### src/rtl/boot_controller.sv
// boot_controller
// Session controller between a host program loader, a single-port program
// SRAM and the 9-bit processor. It holds the processor in reset while the
// host streams an image into SRAM from address 0, then releases reset and
// raises Run. A processor store to HALT_ADDR ends the session. The store
// data becomes the exit code and the elapsed RUN-cycle count is kept.
//
// Ports:
//   Clock, Resetn          system clock; synchronous active-low reset
//   start, abort           host session control
//   ld_valid/ld_data/ld_last/ld_ready
//                          host image stream
//   cpu_resetn, cpu_run    to processor Resetn / Run
//   cpu_addr, cpu_dout, cpu_w
//                          processor store port
//   mem_addr, mem_din, mem_we
//                          SRAM port, combinational, zero added latency
//   busy, halted, exit_code, load_err, cycles
//                          session status
//   state_dbg              current FSM state, for observation only
//
// Handshake: a load word transfers on a posedge where ld_valid && ld_ready.
// ld_ready depends only on the state register. It never depends on
// ld_valid, so the host may hold ld_valid/ld_data/ld_last stable until
// the transfer.
module boot_controller #(
  parameter int             N         = 9,
  parameter logic [N-1:0]   HALT_ADDR = 9'h1FF,
  parameter int             CYC_W     = 16
) (
  input  logic             Clock,
  input  logic             Resetn,
  input  logic             start,
  input  logic             abort,
  input  logic             ld_valid,
  input  logic [N-1:0]     ld_data,
  input  logic             ld_last,
  output logic             ld_ready,
  output logic             cpu_resetn,
  output logic             cpu_run,
  input  logic [N-1:0]     cpu_addr,
  input  logic [N-1:0]     cpu_dout,
  input  logic             cpu_w,
  output logic [N-1:0]     mem_addr,
  output logic [N-1:0]     mem_din,
  output logic             mem_we,
  output logic             busy,
  output logic             halted,
  output logic [N-1:0]     exit_code,
  output logic             load_err,
  output logic [CYC_W-1:0] cycles,
  output logic [2:0]       state_dbg
);

  localparam logic [2:0] S_IDLE    = 3'd0;
  localparam logic [2:0] S_LOAD    = 3'd1;
  localparam logic [2:0] S_RELEASE = 3'd2;
  localparam logic [2:0] S_RUN     = 3'd3;
  localparam logic [2:0] S_HALTED  = 3'd4;

  // Last address an image word may occupy. HALT_ADDR itself is reserved.
  localparam logic [N-1:0] LAST_ADDR = HALT_ADDR - N'(1);

  logic [2:0]   state;
  logic [2:0]   state_next;
  logic [N-1:0] ptr;
  logic         accept;
  logic         halt_store;
  logic         enter_load;

  assign accept     = (state == S_LOAD) && ld_valid;
  assign halt_store = (state == S_RUN) && cpu_w && (cpu_addr == HALT_ADDR);
  assign enter_load = (state != S_LOAD) && (state_next == S_LOAD);

  always_comb begin
    state_next = state;
    case (state)
      S_IDLE, S_HALTED: begin
        if (start) state_next = S_LOAD;
      end
      S_LOAD: begin
        if (accept) begin
          if (ld_last)               state_next = S_RELEASE;
          else if (ptr == LAST_ADDR) state_next = S_IDLE;
        end
      end
      S_RELEASE: state_next = S_RUN;
      S_RUN: begin
        if (halt_store || abort) state_next = S_HALTED;
      end
      default: state_next = S_IDLE;
    endcase
  end

  always_ff @(posedge Clock) begin
    if (!Resetn) begin
      state      <= S_IDLE;
      ptr        <= '0;
      cpu_resetn <= 1'b0;
      exit_code  <= '0;
      load_err   <= 1'b0;
      cycles     <= '0;
    end else begin
      state <= state_next;
      // Registered so the processor sees a clean edge. The processor leaves
      // reset on entry to RELEASE and stays out of reset through HALTED.
      cpu_resetn <= (state_next == S_RELEASE) || (state_next == S_RUN) ||
                    (state_next == S_HALTED);
      if (enter_load) begin
        ptr       <= '0;
        cycles    <= '0;
        exit_code <= '0;
        load_err  <= 1'b0;
      end else begin
        if (accept) begin
          ptr <= ptr + N'(1);
          if (!ld_last && (ptr == LAST_ADDR)) load_err <= 1'b1;
        end
        if (state == S_RUN) begin
          if (cycles != '1) cycles <= cycles + CYC_W'(1);
          // When a halt store and abort arrive together, the halt store
          // takes priority and its data is kept.
          if (halt_store)  exit_code <= cpu_dout;
          else if (abort)  exit_code <= '0;
        end
      end
    end
  end

  assign ld_ready  = (state == S_LOAD);
  assign cpu_run   = (state == S_RUN);
  assign busy      = (state == S_LOAD) || (state == S_RELEASE) || (state == S_RUN);
  assign halted    = (state == S_HALTED);
  assign state_dbg = state;

  // The SRAM belongs to the loader during LOAD and to the processor
  // otherwise. The halt store is kept out of memory.
  assign mem_addr = (state == S_LOAD) ? ptr     : cpu_addr;
  assign mem_din  = (state == S_LOAD) ? ld_data : cpu_dout;
  assign mem_we   = accept ||
                    ((state == S_RUN) && cpu_w && (cpu_addr != HALT_ADDR));

endmodule

### config.mk
export PLATFORM = asap7
export DESIGN_NAME = boot_controller
export DESIGN_NICKNAME = d
export VERILOG_FILES = /design/src/rtl/boot_controller.sv
export SDC_FILE = /design/constraint.sdc
export NUM_CORES = 1
export LEC_CHECK = 0
export ABC_AREA = 1
export BUFFER_PORTS_ARGS = -buffer_cell BUFx4_ASAP7_75t_R
export CORE_UTILIZATION = 53
export CORNER = TC
export DETAILED_ROUTE_END_ITERATION = 10
export HOLD_SLACK_MARGIN = 15.0
export PLACE_DENSITY = 0.82
export SLEW_MARGIN = 20
export SYNTH_ARGS = -nofsm -noshare
export SYNTH_HDL_FRONTEND = slang
export SYNTH_SLANG_ARGS = --single-unit
### constraint.sdc
# times in ps, capacitances in fF
create_clock -name Clock -period 325 [get_ports Clock]
set_input_delay 65 -clock Clock [delete_from_list [all_inputs] [get_ports Clock]]
set_output_delay 65 -clock Clock [all_outputs]
set_load 3 [all_outputs]
Yosys cells after proc, flatten, opt, wreduce, memory -nomap -nowiden
Index checks and enable logic that the tools add are counted.
{"block": "word_totals", "ramBits": 0, "wordCells": 52, "rom_bits": 0, "latch_bits": 0, "in_bits": 34, "ff_bits": 39, "mem_count": 0}
{"block": "op_classes", "n_bitwise": 1, "n_mul": 0, "n_reduce_logical": 20, "n_mux": 10, "addsub": 2, "eq_ne": 13, "magnitude_cmp": 0, "n_div": 0, "shifts": 0}
{"op": "9-bit 2-to-1 mux", "n": 4}
{"op": "9-bit == test (second input constant)", "n": 2}
{"op": "16-bit by 1-bit adder with 16-bit output (second input constant)", "n": 1}
{"op": "16-bit != test (second input constant)", "n": 1}
{"op": "3-bit 2-to-1 mux", "n": 5}
{"op": "3-bit by 2-bit == test with 1-bit output (second input constant)", "n": 4}
{"op": "3-bit one-hot mux with 4 select lines", "n": 1}
{"op": "9-bit by 1-bit adder with 9-bit output (second input constant)", "n": 1}
{"op": "9-bit != test (second input constant)", "n": 1}
{"op": "3-bit by 1-bit == test with 1-bit output (second input constant)", "n": 2}
{"op": "3-bit == test (second input constant)", "n": 2}
{"op": "1-bit logical AND", "n": 6}
{"op": "1-bit logical OR", "n": 6}
{"op": "2-bit AND reduction", "n": 3}
{"op": "2-bit OR reduction", "n": 2}
{"op": "3-bit logical NOT", "n": 1}
{"op": "3-bit by 1-bit != test with 1-bit output (second input constant)", "n": 1}
{"op": "2-bit nonzero test", "n": 1}
{"op": "1-bit logical NOT", "n": 1}
{"op": "1-bit inverter", "n": 1}

Logic depth before layout (Yosys ltp)
Gate-level depths: netlist (run 1).
{"block": "depth", "word_depth": 9, "ltp_mapped": 10, "depth_no_buf": 9}

Least setup slack after synthesis (run 1)
OpenSTA, ideal clock, no wires.
{"block": "synth_timing", "path_kind": "register to output", "start": "reg state[1] (netlist: state_dbg[1])", "end": "out mem_we", "path_stages_with_launch": 7, "arrival_time_ps": 226.6, "required_ps": 260.0, "setup_slack_ps": 33.4, "n_path_buf": 1, "path_cell_list": "DFFHQNx1 > INVx2 > AND3x1 > BUFx3 > NAND2x1 > INVx1 > AO21x1"}
{"block": "synth_between", "elab_chain_len": 4}
{"element": "start, declared", "line_no": "64", "source": "logic [2:0] state;"}
{"element": "start signal, assigned", "line_no": "104", "source": "state <= state_next;"}
{"element": "3-bit by 2-bit == test with 1-bit output"}
{"element": "via cpu_run", "line_no": "40", "source": "output logic cpu_run,"}
{"element": "1-bit logical AND (2 in series)", "line_no": "141", "source": "((state == S_RUN) && cpu_w && (cpu_addr != HALT_ADDR));"}
{"element": "1-bit logical OR", "line_no": "140", "source": "assign mem_we = accept ||"}
{"element": "end, declared", "line_no": "46", "source": "output logic mem_we,"}
The timed path passes the listed nets, and every way through them passes these cells.

Worst setup path after layout (run 1)
{"block": "layout_timing", "start": "reg state[0] (netlist: state_dbg[0])", "end": "out mem_din[5]"}
{"block": "layout_between", "elab_chain_len": 2}
{"element": "3-bit by 1-bit == test with 1-bit output", "line_no": "139", "source": "assign mem_din = (state == S_LOAD) ? ld_data : cpu_dout;"}
{"element": "9-bit 2-to-1 mux", "line_no": "139"}
{"element": "end, declared", "line_no": "45", "source": "output logic [N-1:0] mem_din,"}
No other way between the ends.

==> flow_summary.yaml, run 1 <==
outcome:
  status: "finished, violations left"
  violations: "setup timing"
critical_path:
  r2r_slack_ps: 16
  reg2regPathDepth: 7
  crit_path_end: "mem_din[5]"
  crit_required_ps: 260
  crit_fanout: 8
  crit_start: "state_dbg[0]"
  cp-start-kind: "register"
  critPathCaptureType: "output pin"
  worstSetupPathType: "reg2out"
  reg2reg_to: "cycles[14]"
  cp_data_arrival_time_ps: 266
  regToRegStartpoint: "cycles[1]"
power_and_ir_drop:
  ir_drop_mv: 2.69
  leakage_nw: 52.6
  powerDensity_nw_per_um2: 6210
synth:
  synth_xor_area_frac: 0.0348
  yosysSeqAreaShare: 0.309
  yosys.area_share.simple: 0.357
  syn-num-nets: 353
  netlist_instances: 319
  synthAdderAreaFrac: 0
  avgSynthCellArea_um2: 0.116
  synth_comb_area_leader: "simple AND/OR/NAND/NOR gates"
  ys_ff_latch: 39
  syn-cell-area_um2: 36.9
  ys_warn_count: 1
  yosys.cell_types.count: 28
  synth_compound_area_frac: 0.206
floorplanning:
  die_area_um2: 107
  core-area_um2: 66.9
  io_pins: 87
  rows: 30
  fp.dieH_um: 10.3
  die_x_um: 10.3
  initial_core_util: 0.551
route:
  wl_um: 830
  drc: 0
  wl_per_cell_um: 1.74
  dr_total_vias: 2961
  first_pass_iters: 2
  drtIter0Drc: 50
  viasPerCell: 6.19
  ant_nets: 0
timing:
  tightest_slew_ps: 124
  fin_crit_sh: 1.02
  timing.fmax_mhz: 3020
  rsz0062_at_grt: "true"
  skew_ps: 6.15
  drv_slew: 0
  hold_viol_final: 0
  setup_tns_ps: -54.3
  slew_headroom: 0.613
  period_minus_slack_ps: 331
  finalSetupViolations: 18
  setup_ws_ps: -6.11
finish:
  drive_above_1_share: 0.447
  area_growth_pct: 35.8
  final_util: 0.748
  final_cell_mix: "BUFx4, INVx1, DFFHQNx1"
  nets: 451
  final_common_cell: "BUFx4"
  diodes: 0
grt:
  grt_pass1_vias: 2822
  grt.total_usage: 0.0923
  grt-ovfl-total: 0
  grt_pass1_wl_um: 1300
  grt_start_max_net_pins: 26
flow_run:
  cap_viol_max_count: 0
clock_tree:
  cts-buffers-inserted: 5
  cts-root-buf: "BUFx2"
  clock-sinks: 39
  cts_tree: "done"
  cts_hold_buf: 0
  clockBufferDepth: 2
  clock_latency_ps: 56
  path_clk_slew_ps: 37
  htreeDepth: 2
min_path:
  hold_class: "in2reg"
placed_design:
  gp_congestion: 0.543
  io_buffers: 86
  dp_hpwl_um: 622
==> cells in the mapped netlist <==
master     n  share of area
INVx1     48          0.057
DFFHQNx1  39           0.31
AND2x2    36          0.085
NOR2x1    32          0.076
NAND2x1   27          0.064
AO21x1    26          0.062
AND3x1    19          0.045
AOI21x1   15          0.047
OA21x2    15          0.042
OAI21x1   12          0.038
XOR2x2     8          0.035
BUFx2      6          0.012
INVx2      5         0.0079
NOR2x2     5          0.020
AND4x1     3         0.0083
NAND3x1    3          0.013
AOI211x1   2         0.0095
AOI22x1    2         0.0079
BUFx3      2         0.0047
BUFx6f     2         0.0079
INVx3      2         0.0040
NAND3x2    2          0.016
NOR3x1     2         0.0087
OR3x1      2         0.0047
AND3x2     1         0.0028
NOR3x2     1         0.0079
OR2x2      1         0.0024
OR5x1      1         0.0032
==> worst max-delay path, stage by stage, from the launching register on <==
cell and delay, ps:
DFFHQNx1 68, INVx3 14, AND3x4 37, BUFx6f 25, AND2x2 21, AO21x1 24, BUFx6f 19
==> cell type report <==
type                            instances  area [um^2]
Multi-Input combinational cell        215         22.7
Fill cell                             345         16.9
Sequential cell                        39         11.4
Timing Repair Buffer                  101         11.1
Inverter                               55         2.60
Tap cell                               60         1.75
Clock buffer                            6        0.437
Clock inverter                          2        0.146
==> kinds of logic after synthesis <==
group	after synthesis
buffers and inverters	65
AOI/OAI and AO/OA	72
xor gates and xnor gates	8
DFF	39
and+or+nand+nor	135
==> power by group <==
group          switching (mW)  internal (mW)  total, mW
combinational          0.0441         0.0507     0.0948
clock                  0.0513         0.0213     0.0726
sequential           0.000989          0.143      0.144
total                  0.0963          0.215      0.311
==> layer usage <==
| metal | GRT usage | wire, um | vias to the layer above | part of all wire |
|---|---|---|---|---|
| M4 | 0.0307 | 70 | 55 | 0.084 |
| M1 | - | - | 1199 | - |
| M2 | 0.200 | 313 | 1522 | 0.38 |
| M5 | 0.0362 | 47 | 0 | 0.057 |
| M6 | 0 | 0 | 0 | 0 |
| M3 | 0.182 | 399 | 185 | 0.48 |
| M7 | 0 | 0 | - | 0 |
==> timing repair <==
action	in CTS	in global routing
gates resized for setup	22	38
setup endpoints to repair	19	19
cloned	2	1
hold endpoints to repair	0	0
setup buffers	4	0
pin swaps	1	0
==> sequential cells by signal, indices dropped and copies added (netlist names) <==
| signal | cells |
|---|---|
| cycles | 16 |
| ptr | 9 |
| cpu_resetn | 1 |
| exit_code | 9 |
| state_dbg | 3 |
| load_err | 1 |
==> stage by stage <==
stage	hold slack, ps	cells	cell area [um^2]	setup WS, ps	power (mW)
after floorplan	55.6	319	36.9	33.4	0.195
final	37.2	478	50.1	-6.11	0.311
after global routing	34.9	478	50.1	-13.0	0.318
after detailed placement	58.4	463	47.2	18.1	0.228
after global placement	57.9	463	47.2	23.9	0.227
after CTS	36.7	477	48.7	-4.63	0.299
==> worst min path at each step <==
stage / start / end / slack (ps) / depth (start not counted)
6_report: start / state_dbg[0] / 37 / 3
2_1_floorplan: cycles[9] / cycles[9] / 56 / 1
3_3_place_gp: cycles[9] / cycles[9] / 58 / 1
3_5_place_dp: cycles[9] / cycles[9] / 58 / 1
4_1_cts: start / state_dbg[0] / 37 / 3
5_1_grt: start / state_dbg[0] / 35 / 3
No activity file was read; power rests on OpenSTA's default activity.
==> run 2: changes to the inputs <==
Settings changed: REMOVE_ABC_BUFFERS set to 1.
==> flow_summary.yaml, run 2 (synthesized netlist as in run 1, its figures left out) <==
outcome:
  status: "finished, violations left"
  violations: "setup timing"
floorplanning:
  io_pins: 87
  rows: 30
  initial_core_util: 0.551
  fp.dieH_um: 10.3
  die_area_um2: 107
  die_x_um: 10.3
  core-area_um2: 66.9
power_and_ir_drop:
  p_comb_frac: 0.310
  powerDensity_nw_per_um2: 6410
  ir_drop_mv: 2.31
  swShare: 0.289
  power.total_mw: 0.329
  power.share.clock: 0.254
  power_frac_seq: 0.436
  p_int_mw: 0.234
  switching_power_mw: 0.0952
  leakage_nw: 54.7
critical_path:
  worstSetupPathType: "reg2out"
  crit_top_cell: "BUFx6f"
  regToRegStartpoint: "cycles[1]"
  crit_slowest_cell: "DFFHQNx1"
  crit_chain: "INVx3 > AND3x4 > INVx4 > BUFx6f > NOR2x2 > AO21x1 > BUFx6f"
  critPathCaptureType: "output pin"
  crit_family: "flip-flops"
  crit_required_ps: 260
  max_stage_delay_ps: 70
  cp_data_arrival_time_ps: 263
  cp-start-kind: "register"
  r2r_slack_ps: 14
  crit_buf_inv: 4
  reg2reg_to: "cycles[14]"
  crit_fanout: 6
  reg2regPathDepth: 7
clock_tree:
  cts-root-buf: "BUFx2"
  clock-sinks: 39
  cts-buffers-inserted: 5
  path_clk_slew_ps: 38
  clock_latency_ps: 54
  htreeDepth: 2
  clockBufferDepth: 2
  cts_tree: "done"
finish:
  final_common_cell: "BUFx4"
  final_area_um2: 51.4
  reg_top3: "cycles x16, exit_code x9, ptr x9"
  final.fill_count: 320
  final_cell_mix: "BUFx4, INVx1, DFFHQNx1"
  area_growth_pct: 39.4
  drive_above_1_share: 0.466
  largest_register_ffs: 16
  diodes: 0
  max_flop_register: "cycles"
  nets: 460
grt:
  use_m2: 0.203
  grt_pass1_wl_um: 1320
  grt.total_usage: 0.0937
  grt_start_max_net_pins: 26
  grt_use_m3: 0.182
  busiest_layer: "M2"
  grt-ovfl-total: 0
  grt_pass1_vias: 2898
  grtUsagem4: 0.0251
placed_design:
  place_area_um2: 47.2
  preCtsSetupSlack_ps: 18.0
  io_buffers: 86
  gp_congestion: 0.542
  dp_hpwl_um: 613
route:
  viasPerCell: 6.23
  wl_um: 820
  drtIter0Drc: 32
  dr_total_vias: 3036
  wl_per_cell_um: 1.68
  drc: 0
  ant_nets: 0
  first_pass_iters: 4
timing:
  drv_slew: 0
  period_minus_slack_ps: 328
  tightest_slew_ps: 122
  rsz0062_at_grt: "true"
  hold_viol_final: 0
  setup_ws_ps: -2.73
  skew_ps: 5.19
  timing.fmax_mhz: 3050
  slew_headroom: 0.619
  fin_crit_sh: 1.01
  finalSetupViolations: 14
min_path:
  worstHoldEndpoint: "state_dbg[0]"
  worstHoldPathCells: 3
  hold_class: "in2reg"
  hold_start: "start"
flow_run:
  cap_viol_max_count: 0
## run 2: final cells by class
class	instances	area, um^2	area share
Inverter	55	2.60	0.0505
Tap cell	60	1.75	0.0341
Clock buffer	7	0.685	0.0133
Multi-Input combinational cell	215	22.8	0.444
Timing Repair Buffer	110	12.1	0.236
Sequential cell	39	11.4	0.221
Clock inverter	1	0.0729	0.00142
## run 2: repair_timing
| action | in CTS | in global routing |
|---|---|---|
| hold endpoints to repair | 0 | 0 |
| hold buffers | 0 | 0 |
| endpoints found under the setup margin | 19 | 19 |
| gates resized for setup | 31 | 35 |
| setup buffers | 5 | 8 |
| gates cloned | 3 | 0 |
| pin swaps | 0 | 3 |
## run 2: worst max path at each step
stage	start	endpoint	cells past startpoint
final	state_dbg[0]	mem_addr[8]	7
after global routing	state_dbg[0]	mem_addr[8]	7
after CTS	state_dbg[0]	mem_addr[3]	6
after detailed placement	cycles[1]	cycles[14]	7
after global placement	cycles[1]	cycles[14]	7
after floorplan	state_dbg[1]	cycles[14]	5
## run 2: worst register-to-register path, stage delays in order (launching register included)
cell	delay, ps
DFFHQNx1	79
NOR3x1	29
NAND3x1	24
NOR3x1	29
NAND3x1	21
OAI21x1	61
NOR2x1	43
NOR2x2	15
## run 2: metal layers
metal | vias to the layer above | part of all wire | wire [um]
M7 | - | 0 | 0
M6 | 0 | 0 | 0
M5 | 0 | 0.082 | 67
M4 | 79 | 0.080 | 66
M3 | 183 | 0.48 | 390
M2 | 1557 | 0.36 | 294
M1 | 1217 | - | -
## run 2: stage by stage
stage          utilization  TNS [ps]  hold WS (ps)  cells
6_report             0.768     -17.6          37.8    487
5_1_grt              0.768      -184          35.5    487
4_1_cts              0.739     -22.4          37.4    479
3_5_place_dp         0.705         0          59.3    463
3_3_place_gp         0.705         0          57.8    463
2_1_floorplan            -     -72.5          55.8    309
## run 2: power by group through the flow
| stage | clock network [mW] | registers [mW] | logic (mW) |
|---|---|---|---|
| 2_1_floorplan | 0 | 0.150 | 0.0418 |
| 3_3_place_gp | 0 | 0.150 | 0.0777 |
| 6_report | 0.0837 | 0.144 | 0.102 |
| 3_5_place_dp | 0 | 0.150 | 0.0780 |
| 4_1_cts | 0.0840 | 0.144 | 0.0905 |
| 5_1_grt | 0.0886 | 0.143 | 0.106 |
==> run 3: changes to the inputs <==
Settings changed: ABC_AREA 1 to unset, CORE_UTILIZATION 53 to 50, PLACE_DENSITY 0.82 to 0.81.
==> flow_summary.yaml, run 3 <==
outcome:
  status: "finished, violations left"
  violations: "setup timing"
grt:
  grt_start_max_net_pins: 19
  grt-ovfl-total: 0
  grt_pass1_vias: 2476
  grt.total_usage: 0.0897
  grt_pass1_wl_um: 1110
timing:
  tightest_slew_ps: 70.2
  skew_ps: 4.74
  hold_viol_final: 0
  fin_crit_sh: 1.00
  slew_headroom: 0.781
  finalSetupViolations: 4
  drv_slew: 0
  rsz0062_at_grt: "true"
  timing.fmax_mhz: 3070
  setup_ws_ps: -0.708
  period_minus_slack_ps: 326
power_and_ir_drop:
  leakage_nw: 47.4
  power_frac_seq: 0.456
  switching_power_mw: 0.0935
  ir_drop_mv: 2.77
  powerDensity_nw_per_um2: 7300
  p_int_mw: 0.223
  power.share.clock: 0.194
  swShare: 0.295
  p_comb_frac: 0.350
floorplanning:
  die_x_um: 9.70
  core-area_um2: 58.0
  rows: 28
  initial_core_util: 0.512
  io_pins: 87
  fp.dieH_um: 9.70
  die_area_um2: 94.1
route:
  ant_nets: 0
  wl_per_cell_um: 1.77
  drtIter0Drc: 58
  drc: 0
  dr_total_vias: 2692
  first_pass_iters: 3
  viasPerCell: 6.60
  wl_um: 723
synth:
  yosysMostFrequentCell: "DFFHQNx1"
  synth_area_leader_cell: "DFFHQNx1"
  ys_warn_count: 1
  synth.top_cells.by_area: "DFFHQNx1, AO21x1, AND2x2"
  ys_ff_latch: 39
  async_flop_share: 0
  synth_common_cells: "DFFHQNx1, INVx1, AO21x1, AND2x2, NOR2x1"
  syn-cell-area_um2: 29.7
  yosys.cell_types.count: 25
  avgSynthCellArea_um2: 0.121
  netlist_instances: 246
  yosysSeqAreaShare: 0.383
  synthFlopType: "DFFHQNx1"
  yosys.area.top_type_share: 0.383
min_path:
  hold_class: "in2reg"
  worstHoldPathCells: 2
finish:
  max_flop_register: "cycles"
  drive_above_1_share: 0.457
  final_cell_mix: "BUFx4, DFFHQNx1, INVx1"
  final_area_um2: 43.4
  diodes: 0
  instances_no_fill: 408
  final.fill_count: 310
  nets: 387
  largest_register_ffs: 16
  final_common_cell: "BUFx4"
  area_growth_pct: 46.4
  reg_top3: "cycles x16, exit_code x9, ptr x9"
clock_tree:
  path_clk_slew_ps: 33
  cts-root-buf: "BUFx2"
  cts_hold_buf: 0
  cts_tree: "done"
  cts-buffers-inserted: 5
  clock_latency_ps: 52
  clock-sinks: 39
  htreeDepth: 2
  clockBufferDepth: 2
placed_design:
  gp_congestion: 0.545
  dp_hpwl_um: 538
  io_buffers: 86
  preCtsSetupSlack_ps: 12.4
  place_area_um2: 40.1
  placed_cells_incl_taps: 386
critical_path:
  crit_required_ps: 260
  cp-start-kind: "register"
  crit_fanout: 7
  critPathCaptureType: "output pin"
  reg2regPathDepth: 7
  worstSetupPathType: "reg2out"
  cp_data_arrival_time_ps: 261
flow_run:
  cap_viol_max_count: 0
run 3: changes by cell type after synthesis, sizes merged, moves of 5 or more:
| cell | delta |
|---|---|
| NOR2 | -22 |
| AND3 | -5 |
| OR5 | +5 |
| NAND3 | -5 |
| NAND2 | -19 |
| OR4 | +10 |
| INV | -17 |
| OA21 | -9 |
| AND2 | -18 |
| AOI21 | -11 |
| OR3 | +11 |
| AO32 | +11 |
run 3: metrics by stage:
| step | power, mW | hold WS [ps] | TNS, ps | utilization |
|---|---|---|---|---|
| after floorplan | 0.196 | 57.5 | -468 | - |
| final | 0.317 | 36.3 | -0.831 | 0.749 |
| after detailed placement | 0.238 | 60.5 | 0 | 0.691 |
| after global routing | 0.324 | 33.2 | -107 | 0.749 |
| after CTS | 0.302 | 36.5 | -3.32 | 0.719 |
| after global placement | 0.237 | 59.9 | 0 | 0.691 |
run 3: worst paths after layout:
kind / from / end / slack, ps
worst max-delay path: state_dbg[1] / mem_addr[6] / -0.7
worst min-delay path: Resetn / cpu_resetn / 36
worst max register to register: state_dbg[1] / ptr[7] / 6
worst min register to register: cycles[11] / cycles[11] / 61
run 3: worst max-delay path, cell delays in order, from the launching register on:
cell	delay (ps)
DFFHQNx1	65
NAND2x1	24
OR2x6	36
BUFx12f	23
NOR2x1	10
AO21x1	27
BUFx6f	19
run 3: power by group through the flow:
stage / logic (mW) / clock network (mW) / registers, mW
global placement: 0.0861 / 0 / 0.151
finish: 0.111 / 0.0613 / 0.145
global route: 0.114 / 0.0650 / 0.145
CTS: 0.0965 / 0.0613 / 0.145
detailed placement: 0.0868 / 0 / 0.151
floorplan: 0.0439 / 0 / 0.152
run 3: repair_timing:
item | in CTS | in global routing
cloned | 2 | 1
hold endpoints to repair | 0 | 0
pin swaps | 0 | 2
setup buffers | 6 | 7
endpoints found under the setup margin | 20 | 19
resized for setup | 13 | 44
run 3: cells by family after synthesis:
| logic type | synth area share |
|---|---|
| buffers and inverters | 0.0865 |
| AOI/OAI and AO/OA | 0.200 |
| DFF | 0.383 |
| xor gates and xnor gates | 0.0432 |
| and+or+nand+nor | 0.287 |
run 3: metal layers:
| metal | track usage | up-vias | routed length, um |
|---|---|---|---|
| M4 | 0.0283 | 82 | 54 |
| M7 | 0 | - | 0 |
| M6 | 0 | 0 | 0 |
| M3 | 0.186 | 171 | 365 |
| M5 | 0.0462 | 0 | 58 |
| M2 | 0.176 | 1385 | 245 |
| M1 | - | 1054 | - |
run 3: cell type report:
cell class,count,area (um^2),share of cell area
Clock buffer,6,0.437,0.0101
Inverter,38,1.81,0.0416
Multi-Input combinational cell,158,16.1,0.370
Sequential cell,39,11.4,0.262
Tap cell,56,1.63,0.0376
Timing Repair Buffer,110,12.0,0.276
Timing Repair inverter,1,0.102,0.00235
